<file path="src/rtl/conv_window_gen.sv">
// -----------------------------------------------------------------------------
// conv_window_gen
//   Streaming sliding-window generator. Pixels arrive one per cycle in raster
//   order; the block keeps KERNEL_LENGTH-1 previous rows in line buffers and a
//   KERNEL_LENGTH x KERNEL_WIDTH shift-register window. For every valid output
//   position (no padding, stride 1) it presents the packed window on map_out
//   through a one-deep registered output stage.
//
// Ports
//   clk          : single clock, rising edge
//   rst          : synchronous active-high reset
//   pixel_in     : input pixel, raster order
//   pixel_valid  : pixel_in valid
//   pixel_ready  : block can accept a pixel this cycle
//   map_out      : packed window, element (r,c) at [DATA_SIZE*(r*KW+c) +: DATA_SIZE]
//   map_valid    : map_out holds a valid window
//   map_ready    : downstream takes map_out this cycle
//   frame_done   : high with map_valid on the last window of a frame
// -----------------------------------------------------------------------------
module conv_window_gen #(
  parameter int DATA_SIZE     = 8,
  parameter int KERNEL_WIDTH  = 3,
  parameter int KERNEL_LENGTH = 3,
  parameter int IMG_WIDTH     = 8,
  parameter int IMG_HEIGHT    = 8
) (
  input  logic                                              clk,
  input  logic                                              rst,
  input  logic [DATA_SIZE-1:0]                              pixel_in,
  input  logic                                              pixel_valid,
  output logic                                              pixel_ready,
  output logic [DATA_SIZE*KERNEL_WIDTH*KERNEL_LENGTH-1:0]   map_out,
  output logic                                              map_valid,
  input  logic                                              map_ready,
  output logic                                              frame_done
);

  localparam int MAP_W = DATA_SIZE * KERNEL_WIDTH * KERNEL_LENGTH;
  localparam int CW    = (IMG_WIDTH  > 1) ? $clog2(IMG_WIDTH)  : 1;
  localparam int RW    = (IMG_HEIGHT > 1) ? $clog2(IMG_HEIGHT) : 1;

  localparam logic [CW-1:0] COL_LAST  = CW'(IMG_WIDTH - 1);
  localparam logic [RW-1:0] ROW_LAST  = RW'(IMG_HEIGHT - 1);
  localparam logic [CW-1:0] COL_FIRST = CW'(KERNEL_WIDTH - 1);
  localparam logic [RW-1:0] ROW_FIRST = RW'(KERNEL_LENGTH - 1);

  logic [CW-1:0] col;
  logic [RW-1:0] row;

  // line_buf[0] holds the most recent previous row, line_buf[KL-2] the oldest.
  logic [DATA_SIZE-1:0] line_buf [0:KERNEL_LENGTH-2][0:IMG_WIDTH-1];
  logic [DATA_SIZE-1:0] win      [0:KERNEL_LENGTH-1][0:KERNEL_WIDTH-1];
  logic [DATA_SIZE-1:0] win_next [0:KERNEL_LENGTH-1][0:KERNEL_WIDTH-1];
  logic [DATA_SIZE-1:0] new_col  [0:KERNEL_LENGTH-1];
  logic [MAP_W-1:0]     win_packed;

  logic accept;
  logic emit;
  logic last_pos;

  // One-deep output register: free whenever it is empty or being drained.
  assign pixel_ready = !map_valid || map_ready;
  assign accept      = pixel_valid && pixel_ready;
  assign emit        = accept && (row >= ROW_FIRST) && (col >= COL_FIRST);
  assign last_pos    = (row == ROW_LAST) && (col == COL_LAST);

  // Column entering the window: stored rows oldest-first on top, live pixel at the bottom.
  always_comb begin
    for (int r = 0; r < KERNEL_LENGTH; r++) begin
      new_col[r] = '0;
    end
    for (int r = 0; r < KERNEL_LENGTH - 1; r++) begin
      new_col[r] = line_buf[KERNEL_LENGTH-2-r][col];
    end
    new_col[KERNEL_LENGTH-1] = pixel_in;
  end

  // Window after this accept: shift left, new column on the right, then pack.
  always_comb begin
    win_packed = '0;
    for (int r = 0; r < KERNEL_LENGTH; r++) begin
      for (int c = 0; c < KERNEL_WIDTH - 1; c++) begin
        win_next[r][c] = win[r][c+1];
      end
      win_next[r][KERNEL_WIDTH-1] = new_col[r];
    end
    for (int r = 0; r < KERNEL_LENGTH; r++) begin
      for (int c = 0; c < KERNEL_WIDTH; c++) begin
        win_packed[DATA_SIZE*(r*KERNEL_WIDTH+c) +: DATA_SIZE] = win_next[r][c];
      end
    end
  end

  // Raster position counters; wrap straight into the next frame.
  always_ff @(posedge clk) begin
    if (rst) begin
      col <= '0;
      row <= '0;
    end else if (accept) begin
      if (col == COL_LAST) begin
        col <= '0;
        row <= (row == ROW_LAST) ? '0 : row + 1'b1;
      end else begin
        col <= col + 1'b1;
      end
    end else begin
      col <= col;
      row <= row;
    end
  end

  // Line buffers and window shift registers; contents are don't-care after reset
  // because row/column gating keeps stale data out of emitted windows.
  always_ff @(posedge clk) begin
    if (accept) begin
      line_buf[0][col] <= pixel_in;
      for (int k = 1; k < KERNEL_LENGTH - 1; k++) begin
        line_buf[k][col] <= line_buf[k-1][col];
      end
      for (int r = 0; r < KERNEL_LENGTH; r++) begin
        for (int c = 0; c < KERNEL_WIDTH; c++) begin
          win[r][c] <= win_next[r][c];
        end
      end
    end
  end

  // Output register: load on an emitting accept, drop valid once drained.
  always_ff @(posedge clk) begin
    if (rst) begin
      map_out    <= '0;
      map_valid  <= 1'b0;
      frame_done <= 1'b0;
    end else if (emit) begin
      map_out    <= win_packed;
      map_valid  <= 1'b1;
      frame_done <= last_pos;
    end else if (map_valid && map_ready) begin
      map_out    <= map_out;
      map_valid  <= 1'b0;
      frame_done <= 1'b0;
    end else begin
      map_out    <= map_out;
      map_valid  <= map_valid;
      frame_done <= frame_done;
    end
  end

endmodule
</file>
<file path="config.mk">
export PLATFORM = asap7
export DESIGN_NAME = conv_window_gen
export DESIGN_NICKNAME = d
export VERILOG_FILES = /design/src/rtl/conv_window_gen.sv
export SDC_FILE = /design/constraint.sdc
export NUM_CORES = 1
export LEC_CHECK = 0
export ABC_AREA = 1
export BUFFER_PORTS_ARGS = -buffer_cell BUFx4_ASAP7_75t_R
export CORE_UTILIZATION = 50
export CORNER = TC
export DETAILED_ROUTE_END_ITERATION = 7
export PLACE_DENSITY = 0.7
export SYNTH_ARGS = -nofsm -noshare
export SYNTH_HDL_FRONTEND = slang
export SYNTH_SLANG_ARGS = --single-unit
export TNS_END_PERCENT = 100
</file>
<file path="constraint.sdc">
# times in ps, capacitances in fF
create_clock -name clk -period 492 [get_ports clk]
set_input_delay 123 -clock clk [delete_from_list [all_inputs] [get_ports clk]]
set_output_delay 123 -clock clk [all_outputs]
set_load 2 [all_outputs]
</file>
======== Word level (Yosys, flattened, before mapping) ========
Memories as Yosys holds them, arrays and structs flattened.
Cells that the tools add are included.
W data, S select, Z words.
cells by class
  eq/ne operators ......................... 2
  $add $sub $neg .......................... 2
  magnitude comparators ................... 4
  $mul .................................... 0
  shift operators ......................... 0
  reduce and logical (&&, ||, !) cells .... 10
  divide/modulo/power cells ............... 0
  multiplexer cells ....................... 16
  bitwise logic cells ..................... 1
operators with widths
  operator               count
  $mux W64               1
  $bmux W8 S3            2
  $mux W8                5
  $demux W8 S3           1
  $add A3 B1 Y3 const B  2
  $eq A3 B3 Y1 const B   2
  $ge A3 B2 Y1 const B   2
  $logic_and A1 B1 Y1    6
  $mux W3                2
  $mux W1                5
  $ge A4 B4 Y1 const B   1
  $lt A4 B1 Y1 const B   1
  $not A3 Y4             1
  $reduce_and A2 Y1      1
  $reduce_bool A2 Y1     1
  $logic_not A1 Y1       1
  $logic_or A1 B1 Y1     1
storage, ports and cells
  memory bits (read-only) ................. 0
  latch bits .............................. 0
  bits of input ports ..................... 12
  memories kept ........................... 2
  memory bits (writable) .................. 200
  bits in registers ....................... 80
memory list
  name      depth  bits a word  read ports  clocked after memory_dff  wr ports  RTL line  source
  line_buf  2      64           2           0                         2         51        logic [DATA_SIZE-1:0] line_buf [0:KERNEL_LENGTH-2][0:IMG_WIDTH-1];
  win       3      24           3           0                         3         52        logic [DATA_SIZE-1:0] win [0:KERNEL_LENGTH-1][0:KERNEL_WIDTH-1];

======== Depth between registers and ports, before layout ========
Gate-level depths: netlist (run 1).
  word-level depth ........................ 6
  gate-level depth with buffers ........... 9
  gate-level depth less buffers ........... 6

======== Worst setup path after synthesis (run 1) ========
No wires, ideal clock.
  path type ............................... input -> output
  from .................................... in map_ready
  to ...................................... out pixel_ready
  stages on the path ...................... 3
  setup slack ............................. 187.1 ps
  arrival ................................. 181.9 ps
  path through ............................ NOR2x2 -> BUFx2 -> INVx1
between the ends
  cells in the longest elaborated chain, start to end .. 1
RTL lines
  element             RTL line  source
  start, declared     34        input logic map_ready,
  $logic_or A1 B1 Y1  62        assign pixel_ready = !map_valid || map_ready;
  end, declared       31        output logic pixel_ready,
No other way between the ends.

======== Worst setup path in the final report (run 1) ========
  from .................................... reg col[1]
  to ...................................... reg row[2]
between the ends
  cells in the longest elaborated chain, start to end .. 2
RTL lines
  element                             RTL line  source
  start, declared                     47        logic [CW-1:0] col;
  start signal, assigned              104       col <= col + 1'b1;
  start signal, assigned              107       col <= col;
  $eq A3 B3 Y1                        100       if (col == COL_LAST) begin
  $reduce_and A2 Y1 (no source line)  -
  end signal, assigned                102       row <= (row == ROW_LAST) ? '0 : row + 1'b1;
  end signal, assigned                108       row <= row;
  end, declared                       48        logic [RW-1:0] row;
No other way between the ends.
A chain may end at the register's enable or synchronous reset.

==> results of run 1 <==
-- final cells by class --
type                    count  area share [%]
repair buffers            116            6.47
clock inverters             2          0.0779
multi-input cells         778            43.6
clock buffers              54            4.12
flip-flops and latches    256            39.9
inverters                 157            3.73
well taps                 136            2.12
-- cells by family after synthesis --
kind of cell / share of synthesized area, %
xor gates and xnor gates: 0.184
and+or+nand+nor: 17.9
AOI/OAI and AO/OA: 28.7
DFF: 42.9
buffers and inverters: 10.3
-- power breakdown --
group	leakage (nW)	total [mW]	switching [mW]	internal, mW
sequential	57.3	0.854	0.0782	0.776
clock	10.2	0.504	0.219	0.285
combinational	102	0.327	0.193	0.134
-- synth_stat cells (3+ instances only) --
library cell	count	area (um^2)
OA21x2	53	5.41
BUFx4f	14	1.63
NOR2x1	192	16.8
BUFx3	24	2.10
NAND2x1	78	6.82
BUFx2	31	2.26
AND3x1	7	0.612
BUFx12f	6	1.57
OR3x1	8	0.700
DFFHQNx1	256	74.6
AO21x1	32	2.80
BUFx6f	19	2.77
AO22x1	8	1.05
AND2x2	19	1.66
NOR2x2	24	3.50
INVx1	154	6.74
NAND2x2	3	0.437
AOI21x1	172	20.1
BUFx5	5	0.583
OAI21x1	176	20.5
-- per-layer routing --
metal	part of all wire, %	vias up	GRT usage, %
M6	0	0	0
M1	-	4202	-
M3	47	368	17.4
M5	2.2	0	1.35
M2	44	5787	22.5
M4	6.7	69	1.80
M7	0	-	0
-- path summary, 6_finish.rpt --
path	from	cells past startpoint	slack, ps	to
worst max-delay path	col[1]$_SDFFE_PP0P_	7	97	row[2]$_SDFFE_PP0P_
worst max register to register	col[1]$_SDFFE_PP0P_	7	97	row[2]$_SDFFE_PP0P_
worst min register to register	win[2][10]$_DFFE_PP_	1	47	map_out[50]$_SDFFE_PP0P_
worst min-delay path	win[2][10]$_DFFE_PP_	1	47	map_out[50]$_SDFFE_PP0P_
-- state kept, by name (all words and copies together) (netlist names) --
register,count
row,3
win,48
frame_done,1
map_out,72
line_buf,128
col,3
map_valid,1
-- worst reg2reg max path, delay by kind of cell (launching register included) --
kind	cells	stage delay, ps
simple gates	4	157
buf+inv	2	117
compound gates	1	12
flops	1	99
-- placed cells by master (no fill, tap or decap), types with 3 or more instances in the layout --
master	instances
AO22x1	8
NAND2x2	3
NOR2x1	192
INVx3	4
BUFx4	89
AO21x1	32
BUFx10	3
NOR2x2	24
INVx1	153
OR3x1	8
OAI21x1	176
OA21x2	53
DFFHQNx1	254
BUFx2	10
AND3x1	7
NAND2x1	78
BUFx6f	12
BUFx4f	10
AND2x2	19
BUFx3	18
BUFx8	28
AOI21x1	172
-- through the flow --
step	power, mW	area, um^2
floorplan	1.17	174
global placement	1.20	179
detailed placement	1.20	179
CTS	1.69	187
global route	1.74	187
finish	1.69	187
==> impl_metrics.ini, run 1 <==
[clock_tree]
clk_latency_ps = 102
postCtsSetupBuffers = 0
hold_buffers = 0
ctsResizeCount = 0
cts-htree-levels = 1
numCtsBuffers = 30
clkTransAtPathRegs_ps = 16
cts.sinks = 256
cts_tree = done
clockBufferDepth = 3
clockRootBuffer = BUFx4

[cells_and_area]
regArea_um2 = 74.7
drive_gt1_share_pct = 20.5
fin_util_pct = 54.7
layout.cells.non_filler = 1499
area_delta_synth_final_pct = 7.51
n_fill_cell = 1747
diodes = 0
nNetsFinal = 1351
multi_input_area_um2 = 81.5

[sta]
final_hold_viol_count = 0
worst_pin_slew_ps = 198
min_period_over_period_pct = 80.3
skew_ps = 8.74
fin_tns_setup_ps = 0
finalMaxSlewViolations = 0
fmax_mhz = 2530
min_period_ps = 395
fin_ws_ps = 97.0
finalSetupViolCount = 0
slew-limit-headroom_pct = 38.3
hold-worst-slack_ps = 47.3
rsz0062_at_grt = false

[synthesis]
ys_ff_latch = 256
syn_area_per_cell_um2 = 0.135
synth_area_um2 = 174
synth_top_flop_cell = DFFHQNx1
synth-async-reset-ratio_pct = 0
synthesis.nets = 1302
ys_warn_count = 1
yosysSeqAreaShare_pct = 42.9
synthCells = 1290
synth_cell_type_count = 26

[drt]
drt-initial-drc-count = 264
m4_length_um = 208
m3_length_um = 1460
ant_nets = 0
drt_wl_total_um = 3090
routedWlPerCell_um = 2.06
firstDrtPassIters = 4
routed_via_density = 6.96
num_vias = 10400
drc = 0
m2_length_um = 1350

[worst_setup_path]
slowest_delay_ps = 99
cp.required_ps = 581
slowest_stage = DFFHQNx2
crit_chain = BUFx3 > NOR2x2 > AND2x2 > NAND2x2 > INVx1 > NAND2x1 > AOI21x1
worst-path-max-fanout = 19
crit_buf_inv = 2
cp-start-kind = register
critPathKind = register to register
end_kind = register
crit_arrival_ps = 484
cp_top_family = simple AND/OR/NAND/NOR gates

[run_status]
status = completed

[place]
dp_cells = 1443
io_buffer_count = 86
post-dp-hpwl_um = 2180
dp_slack_ps = 81.2
place.gp.congestion = 0.554

[floorplan]
die_w_um = 20.7
core-area_um2 = 342
start_util_pct = 50.9
ioPinCount = 87
num_rows = 68
die_area_um2 = 427
die_h_um = 20.7

[pwr]
vdd_drop_max_v = 0.00218
leakage_nw = 169
power_density_nw_per_um2 = 9010

[global_route]
track_usage_pct = 8.85
grt_overflow = 0
grt_pass1_vias = 9516
grt_pass1_wl_um = 4950
grt_start_max_net_pins = 68

[flow_run]
cap_violations = 0

[worst_hold_path]
hp-class = register to register
Note: power is estimated with default switching activity, not from simulation.
==> run 2: changes to the inputs <==
--- a/config.mk
+++ b/config.mk
@@ -10,7 +10,7 @@
 export CORE_UTILIZATION = 50
 export CORNER = TC
 export DETAILED_ROUTE_END_ITERATION = 7
-export PLACE_DENSITY = 0.7
+export PLACE_DENSITY = 0.72
 export SYNTH_ARGS = -nofsm -noshare
 export SYNTH_HDL_FRONTEND = slang
 export SYNTH_SLANG_ARGS = --single-unit
==> constraint.sdc (replaced) <==
# times in ps, capacitances in fF
create_clock -name clk -period 340 [get_ports clk]
set_input_delay 85 -clock clk [delete_from_list [all_inputs] [get_ports clk]]
set_output_delay 85 -clock clk [all_outputs]
set_load 2 [all_outputs]
==> run 2 against run 1 <==
Global-route usage about the same. Power grew 46%. Cell count rose by 0.93%. Sequential cell count stayed put. Via count up 1.0%. Critical path type is now register to output port.
==> impl_metrics.ini, run 2 (synthesized netlist as in run 1, its figures left out) <==
[place]
dp_cells = 1464
dp_slack_ps = 11.1
place.gp.congestion = 0.560
placed_cell_area_um2 = 182
io_buffer_count = 86
post-dp-hpwl_um = 2190

[sta]
fin_tns_setup_ps = 0
slew-limit-headroom_pct = 57.4
hold-worst-slack_ps = 25.4
skew_ps = 7.79
min_period_over_period_pct = 94.8
finalSetupViolCount = 0
worst_pin_slew_ps = 136
finalMaxSlewViolations = 0
rsz0062_at_grt = false
fin_ws_ps = 17.7
min_period_ps = 322
fmax_mhz = 3100
final_hold_viol_count = 0

[clock_tree]
clockRootBuffer = BUFx4
clk_latency_ps = 102
postCtsSetupBuffers = 0
numCtsBuffers = 30
cts_tree = done
clockBufferDepth = 3
cts.sinks = 256
hold_buffers = 0
cts-htree-levels = 1
clkTransAtPathRegs_ps = 16
ctsResizeCount = 0

[drt]
routed_via_density = 6.96
firstDrtPassIters = 2
m3_length_um = 1460
ant_nets = 0
m4_length_um = 233
routedWlPerCell_um = 2.04
drt-initial-drc-count = 127
drt_wl_total_um = 3090
num_vias = 10500
drc = 0
m2_length_um = 1330

[pwr]
leakage_nw = 176
power_density_nw_per_um2 = 13000
fin_total_pwr_mw = 2.46
vdd_drop_max_v = 0.00366

[global_route]
grt_start_max_net_pins = 68
use_m2_pct = 22.3
grt_use_m4_pct = 1.94
grt_pass1_wl_um = 4910
track_usage_pct = 8.81
top_usage_layer = M2
grt_overflow = 0
use_m3_pct = 17.2
grt_pass1_vias = 9324

[worst_setup_path]
slowest_stage = DFFHQNx1
cp_top_family = flip-flops
crit_buf_inv = 2
crit_chain = NOR2x2 > INVx1 > BUFx4
r2r_start = map_valid$_SDFFE_PP0P_
crit_arrival_ps = 237
reg2regPathDepth = 7
end_kind = output port
slowest_delay_ps = 61
cp-start-kind = register
critPathKind = register to output port
cp.required_ps = 255
r2r_slack_ps = 29
worst-path-max-fanout = 11
worstReg2RegEnd = row[2]$_SDFFE_PP0P_

[run_status]
status = completed

[floorplan]
start_util_pct = 50.9
die_w_um = 20.7
ioPinCount = 87
die_h_um = 20.7
num_rows = 68
core-area_um2 = 342
die_area_um2 = 427

[cells_and_area]
n_fill_cell = 1739
drive_gt1_share_pct = 21.4
largest-register = line_buf
area_delta_synth_final_pct = 9.20
regArea_um2 = 74.7
nNetsFinal = 1371
stdcell_area_um2 = 190
fin_util_pct = 55.6
multi_input_area_um2 = 81.5
largest_register_ffs = 128
largestRegisters = line_buf x128, map_out x72, win x48
layout_common_cells = DFFHQNx1 (254), NOR2x1 (192), OAI21x1 (176)
layout.cells.non_filler = 1513
diodes = 0
mostFrequentLayoutCell = DFFHQNx1

[worst_hold_path]
holdPathEnd = line_buf[0][13]$_DFFE_PP_
hp-class = input pin to register
min_from = pixel_in[5]
hold_depth = 3

[flow_run]
cap_violations = 0
==> run 2: area by class of cell <==
| class | count | share of cell area (%) |
|---|---|---|
| multi-input combinational | 778 | 42.9 |
| sequential | 256 | 39.3 |
| timing repair buffer | 136 | 7.87 |
| clock buffer | 48 | 4.10 |
| inverter | 157 | 3.67 |
| tap | 136 | 2.09 |
| clock inverter | 2 | 0.0767 |
==> run 2: worst max path at each step <==
stage,from,endpoint,cells after the start
after floorplan,pixel_valid,line_buf[0][44]$_DFFE_PP_,8
after global placement,pixel_valid,row[2]$_SDFFE_PP0P_,8
after detailed placement,pixel_valid,row[2]$_SDFFE_PP0P_,8
after CTS,map_valid$_SDFFE_PP0P_,pixel_ready,4
after global routing,map_valid$_SDFFE_PP0P_,pixel_ready,3
final,map_valid$_SDFFE_PP0P_,pixel_ready,3
==> run 2: layer usage <==
metal	vias to the layer above	part of all wire [%]
M1	4236	-
M2	5787	43
M3	430	47
M4	77	7.5
M5	0	2.3
M6	0	0
M7	-	0
==> run 2: worst register-to-register path: cells and delay by family, from the launching register on <==
family                 cells  stage delay, ps
AOI/OAI and AO/OA          1              12
buffers and inverters      2              92
DFF                        1              61
and+or+nand+nor            4             137
==> run 2: power breakdown <==
| group | total, mW | internal [mW] | switching, mW |
|---|---|---|---|
| sequential | 1.24 | 1.12 | 0.113 |
| clock | 0.750 | 0.436 | 0.314 |
| combinational | 0.479 | 0.199 | 0.279 |
| total | 2.46 | 1.76 | 0.706 |
==> run 3: changes to the inputs <==
==> constraint.sdc (replaced) <==
# times in ps, capacitances in fF
create_clock -name clk -period 340 [get_ports clk]
set_input_delay 85 -clock clk [delete_from_list [all_inputs] [get_ports clk]]
set_output_delay 85 -clock clk [all_outputs]
set_load 5 [all_outputs]
==> run 3 against run 2 <==
Clock skew decreased by 0.12 ps. Utilization increased by 0.068 points. Hold slack about the same. Highest routed layer unchanged. Clock power about the same. Fmax increased by 4.0%.
==> impl_metrics.ini, run 3 (synthesized netlist as in run 1, its figures left out) <==
[sta]
finalSetupViolCount = 0
finalMaxSlewViolations = 0
skew_ps = 7.67
worst_pin_slew_ps = 138
min_period_ps = 310
fmax_mhz = 3230
fin_tns_setup_ps = 0
final_hold_viol_count = 0
min_period_over_period_pct = 91.2
rsz0062_at_grt = false
slew-limit-headroom_pct = 57.0
fin_ws_ps = 30.1

[worst_setup_path]
cp.required_ps = 433
worst-path-max-fanout = 39
crit_chain = NOR2x2 > BUFx6f > NOR2x2 > BUFx10 > NAND2x2 > INVx1 > NAND2x1 > AOI21x1
critPathKind = register to register
end_kind = register
cp_top_family = buffers and inverters
slowest_delay_ps = 62
cp-start-kind = register
cp_num_cells = 8
crit_path_frequent_cell = NOR2x2
slowest_stage = DFFHQNx1
crit_arrival_ps = 403
crit_buf_inv = 3
reg2regPathDepth = 8

[clock_tree]
cts.sinks = 256
cts-htree-levels = 1
clockBufferDepth = 3
clk_latency_ps = 102
hold_buffers = 0
clockRootBuffer = BUFx4
cts_tree = done
ctsResizeCount = 0
numCtsBuffers = 30
clkTransAtPathRegs_ps = 16

[global_route]
grt_start_max_net_pins = 68
track_usage_pct = 8.80
grt_overflow = 0
grt_pass1_wl_um = 4910
grt_pass1_vias = 9319

[cells_and_area]
drive_gt1_share_pct = 21.5
nNetsFinal = 1373
largest_register_ffs = 128
layout.cells.non_filler = 1515
area_delta_synth_final_pct = 9.33
mostFrequentLayoutCell = DFFHQNx1
largest-register = line_buf
fin_util_pct = 55.6
diodes = 0
layout_common_cells = DFFHQNx1 (254), NOR2x1 (192), OAI21x1 (176)
largestRegisters = line_buf x128, map_out x72, win x48

[worst_hold_path]
hp-class = input pin to register
hold_depth = 3

[floorplan]
core-area_um2 = 342
start_util_pct = 50.9
die_h_um = 20.7
ioPinCount = 87
die_area_um2 = 427
num_rows = 68
die_w_um = 20.7

[drt]
num_vias = 10600
routedWlPerCell_um = 2.04
drt_wl_total_um = 3100
ant_nets = 0
m2_length_um = 1340
firstDrtPassIters = 2
m3_length_um = 1460
drt-initial-drc-count = 118
drc = 0
routed_via_density = 7.00
m4_length_um = 228

[place]
dp_cells = 1464
dp_slack_ps = 11.1
place.gp.congestion = 0.560
post-dp-hpwl_um = 2190
io_buffer_count = 86

[pwr]
fin_total_pwr_mw = 2.47
power_density_nw_per_um2 = 13000
vdd_drop_max_v = 0.00366
leakage_nw = 177

[run_status]
status = completed

[flow_run]
cap_violations = 0
run 3: cell count changes in the layout (fill, tap and decap cells not counted):
cell    before  now
BUFx6f      21   22
BUFx3       26   27
run 3: final timing paths:
| kind | start | end | slack, ps |
|---|---|---|---|
| hold reg to reg | win[2][0]$_DFFE_PP_ | map_out[56]$_SDFFE_PP0P_ | 48 |
| setup / recovery | map_valid$_SDFFE_PP0P_ | row[2]$_SDFFE_PP0P_ | 30 |
| hold / removal | pixel_in[5] | line_buf[0][13]$_DFFE_PP_ | 25 |
| setup reg to reg | map_valid$_SDFFE_PP0P_ | row[2]$_SDFFE_PP0P_ | 30 |
run 3: area by class of cell:
type	count	area, um^2
Timing Repair Buffer	138	15.2
Inverter	157	6.98
Tap cell	136	3.97
Clock inverter	2	0.146
Sequential cell	256	74.7
Fill cell	1736	152
Multi-Input combinational cell	778	81.5
Clock buffer	48	7.80
run 3: per-stage QoR:
step	hold slack (ps)	instance area, um^2
after floorplan	51.0	174
after global placement	51.9	182
after detailed placement	52.6	182
after CTS	22.8	190
after global routing	19.9	190
final	25.4	190
run 3: per-layer routing:
| layer | up-vias | part of all wire, % | GRT usage (%) |
|---|---|---|---|
| M7 | - | 0 | 0 |
| M6 | 0 | 0 | 0 |
| M5 | 0 | 2.4 | 1.36 |
| M4 | 78 | 7.4 | 1.94 |
| M3 | 430 | 47 | 17.2 |
| M2 | 5854 | 43 | 22.3 |
| M1 | 4240 | - | - |
run 3: worst min-delay path, cell delays in order:
cell and delay [ps]:
BUFx4 29, NAND2x1 17, OAI21x1 9
run 3: what timing repair did:
action	4_1_cts	5_1_grt
pin swaps	0	1
setup buffers	0	2
setup endpoints to repair	1	1
run 3: power breakdown:
group          internal (mW)  leakage, nW  switching, mW  total, mW
clock                  0.436         10.7          0.314      0.750
combinational          0.199          109          0.280      0.479
sequential              1.12         57.3          0.113       1.24
total                   1.76          177          0.707       2.47
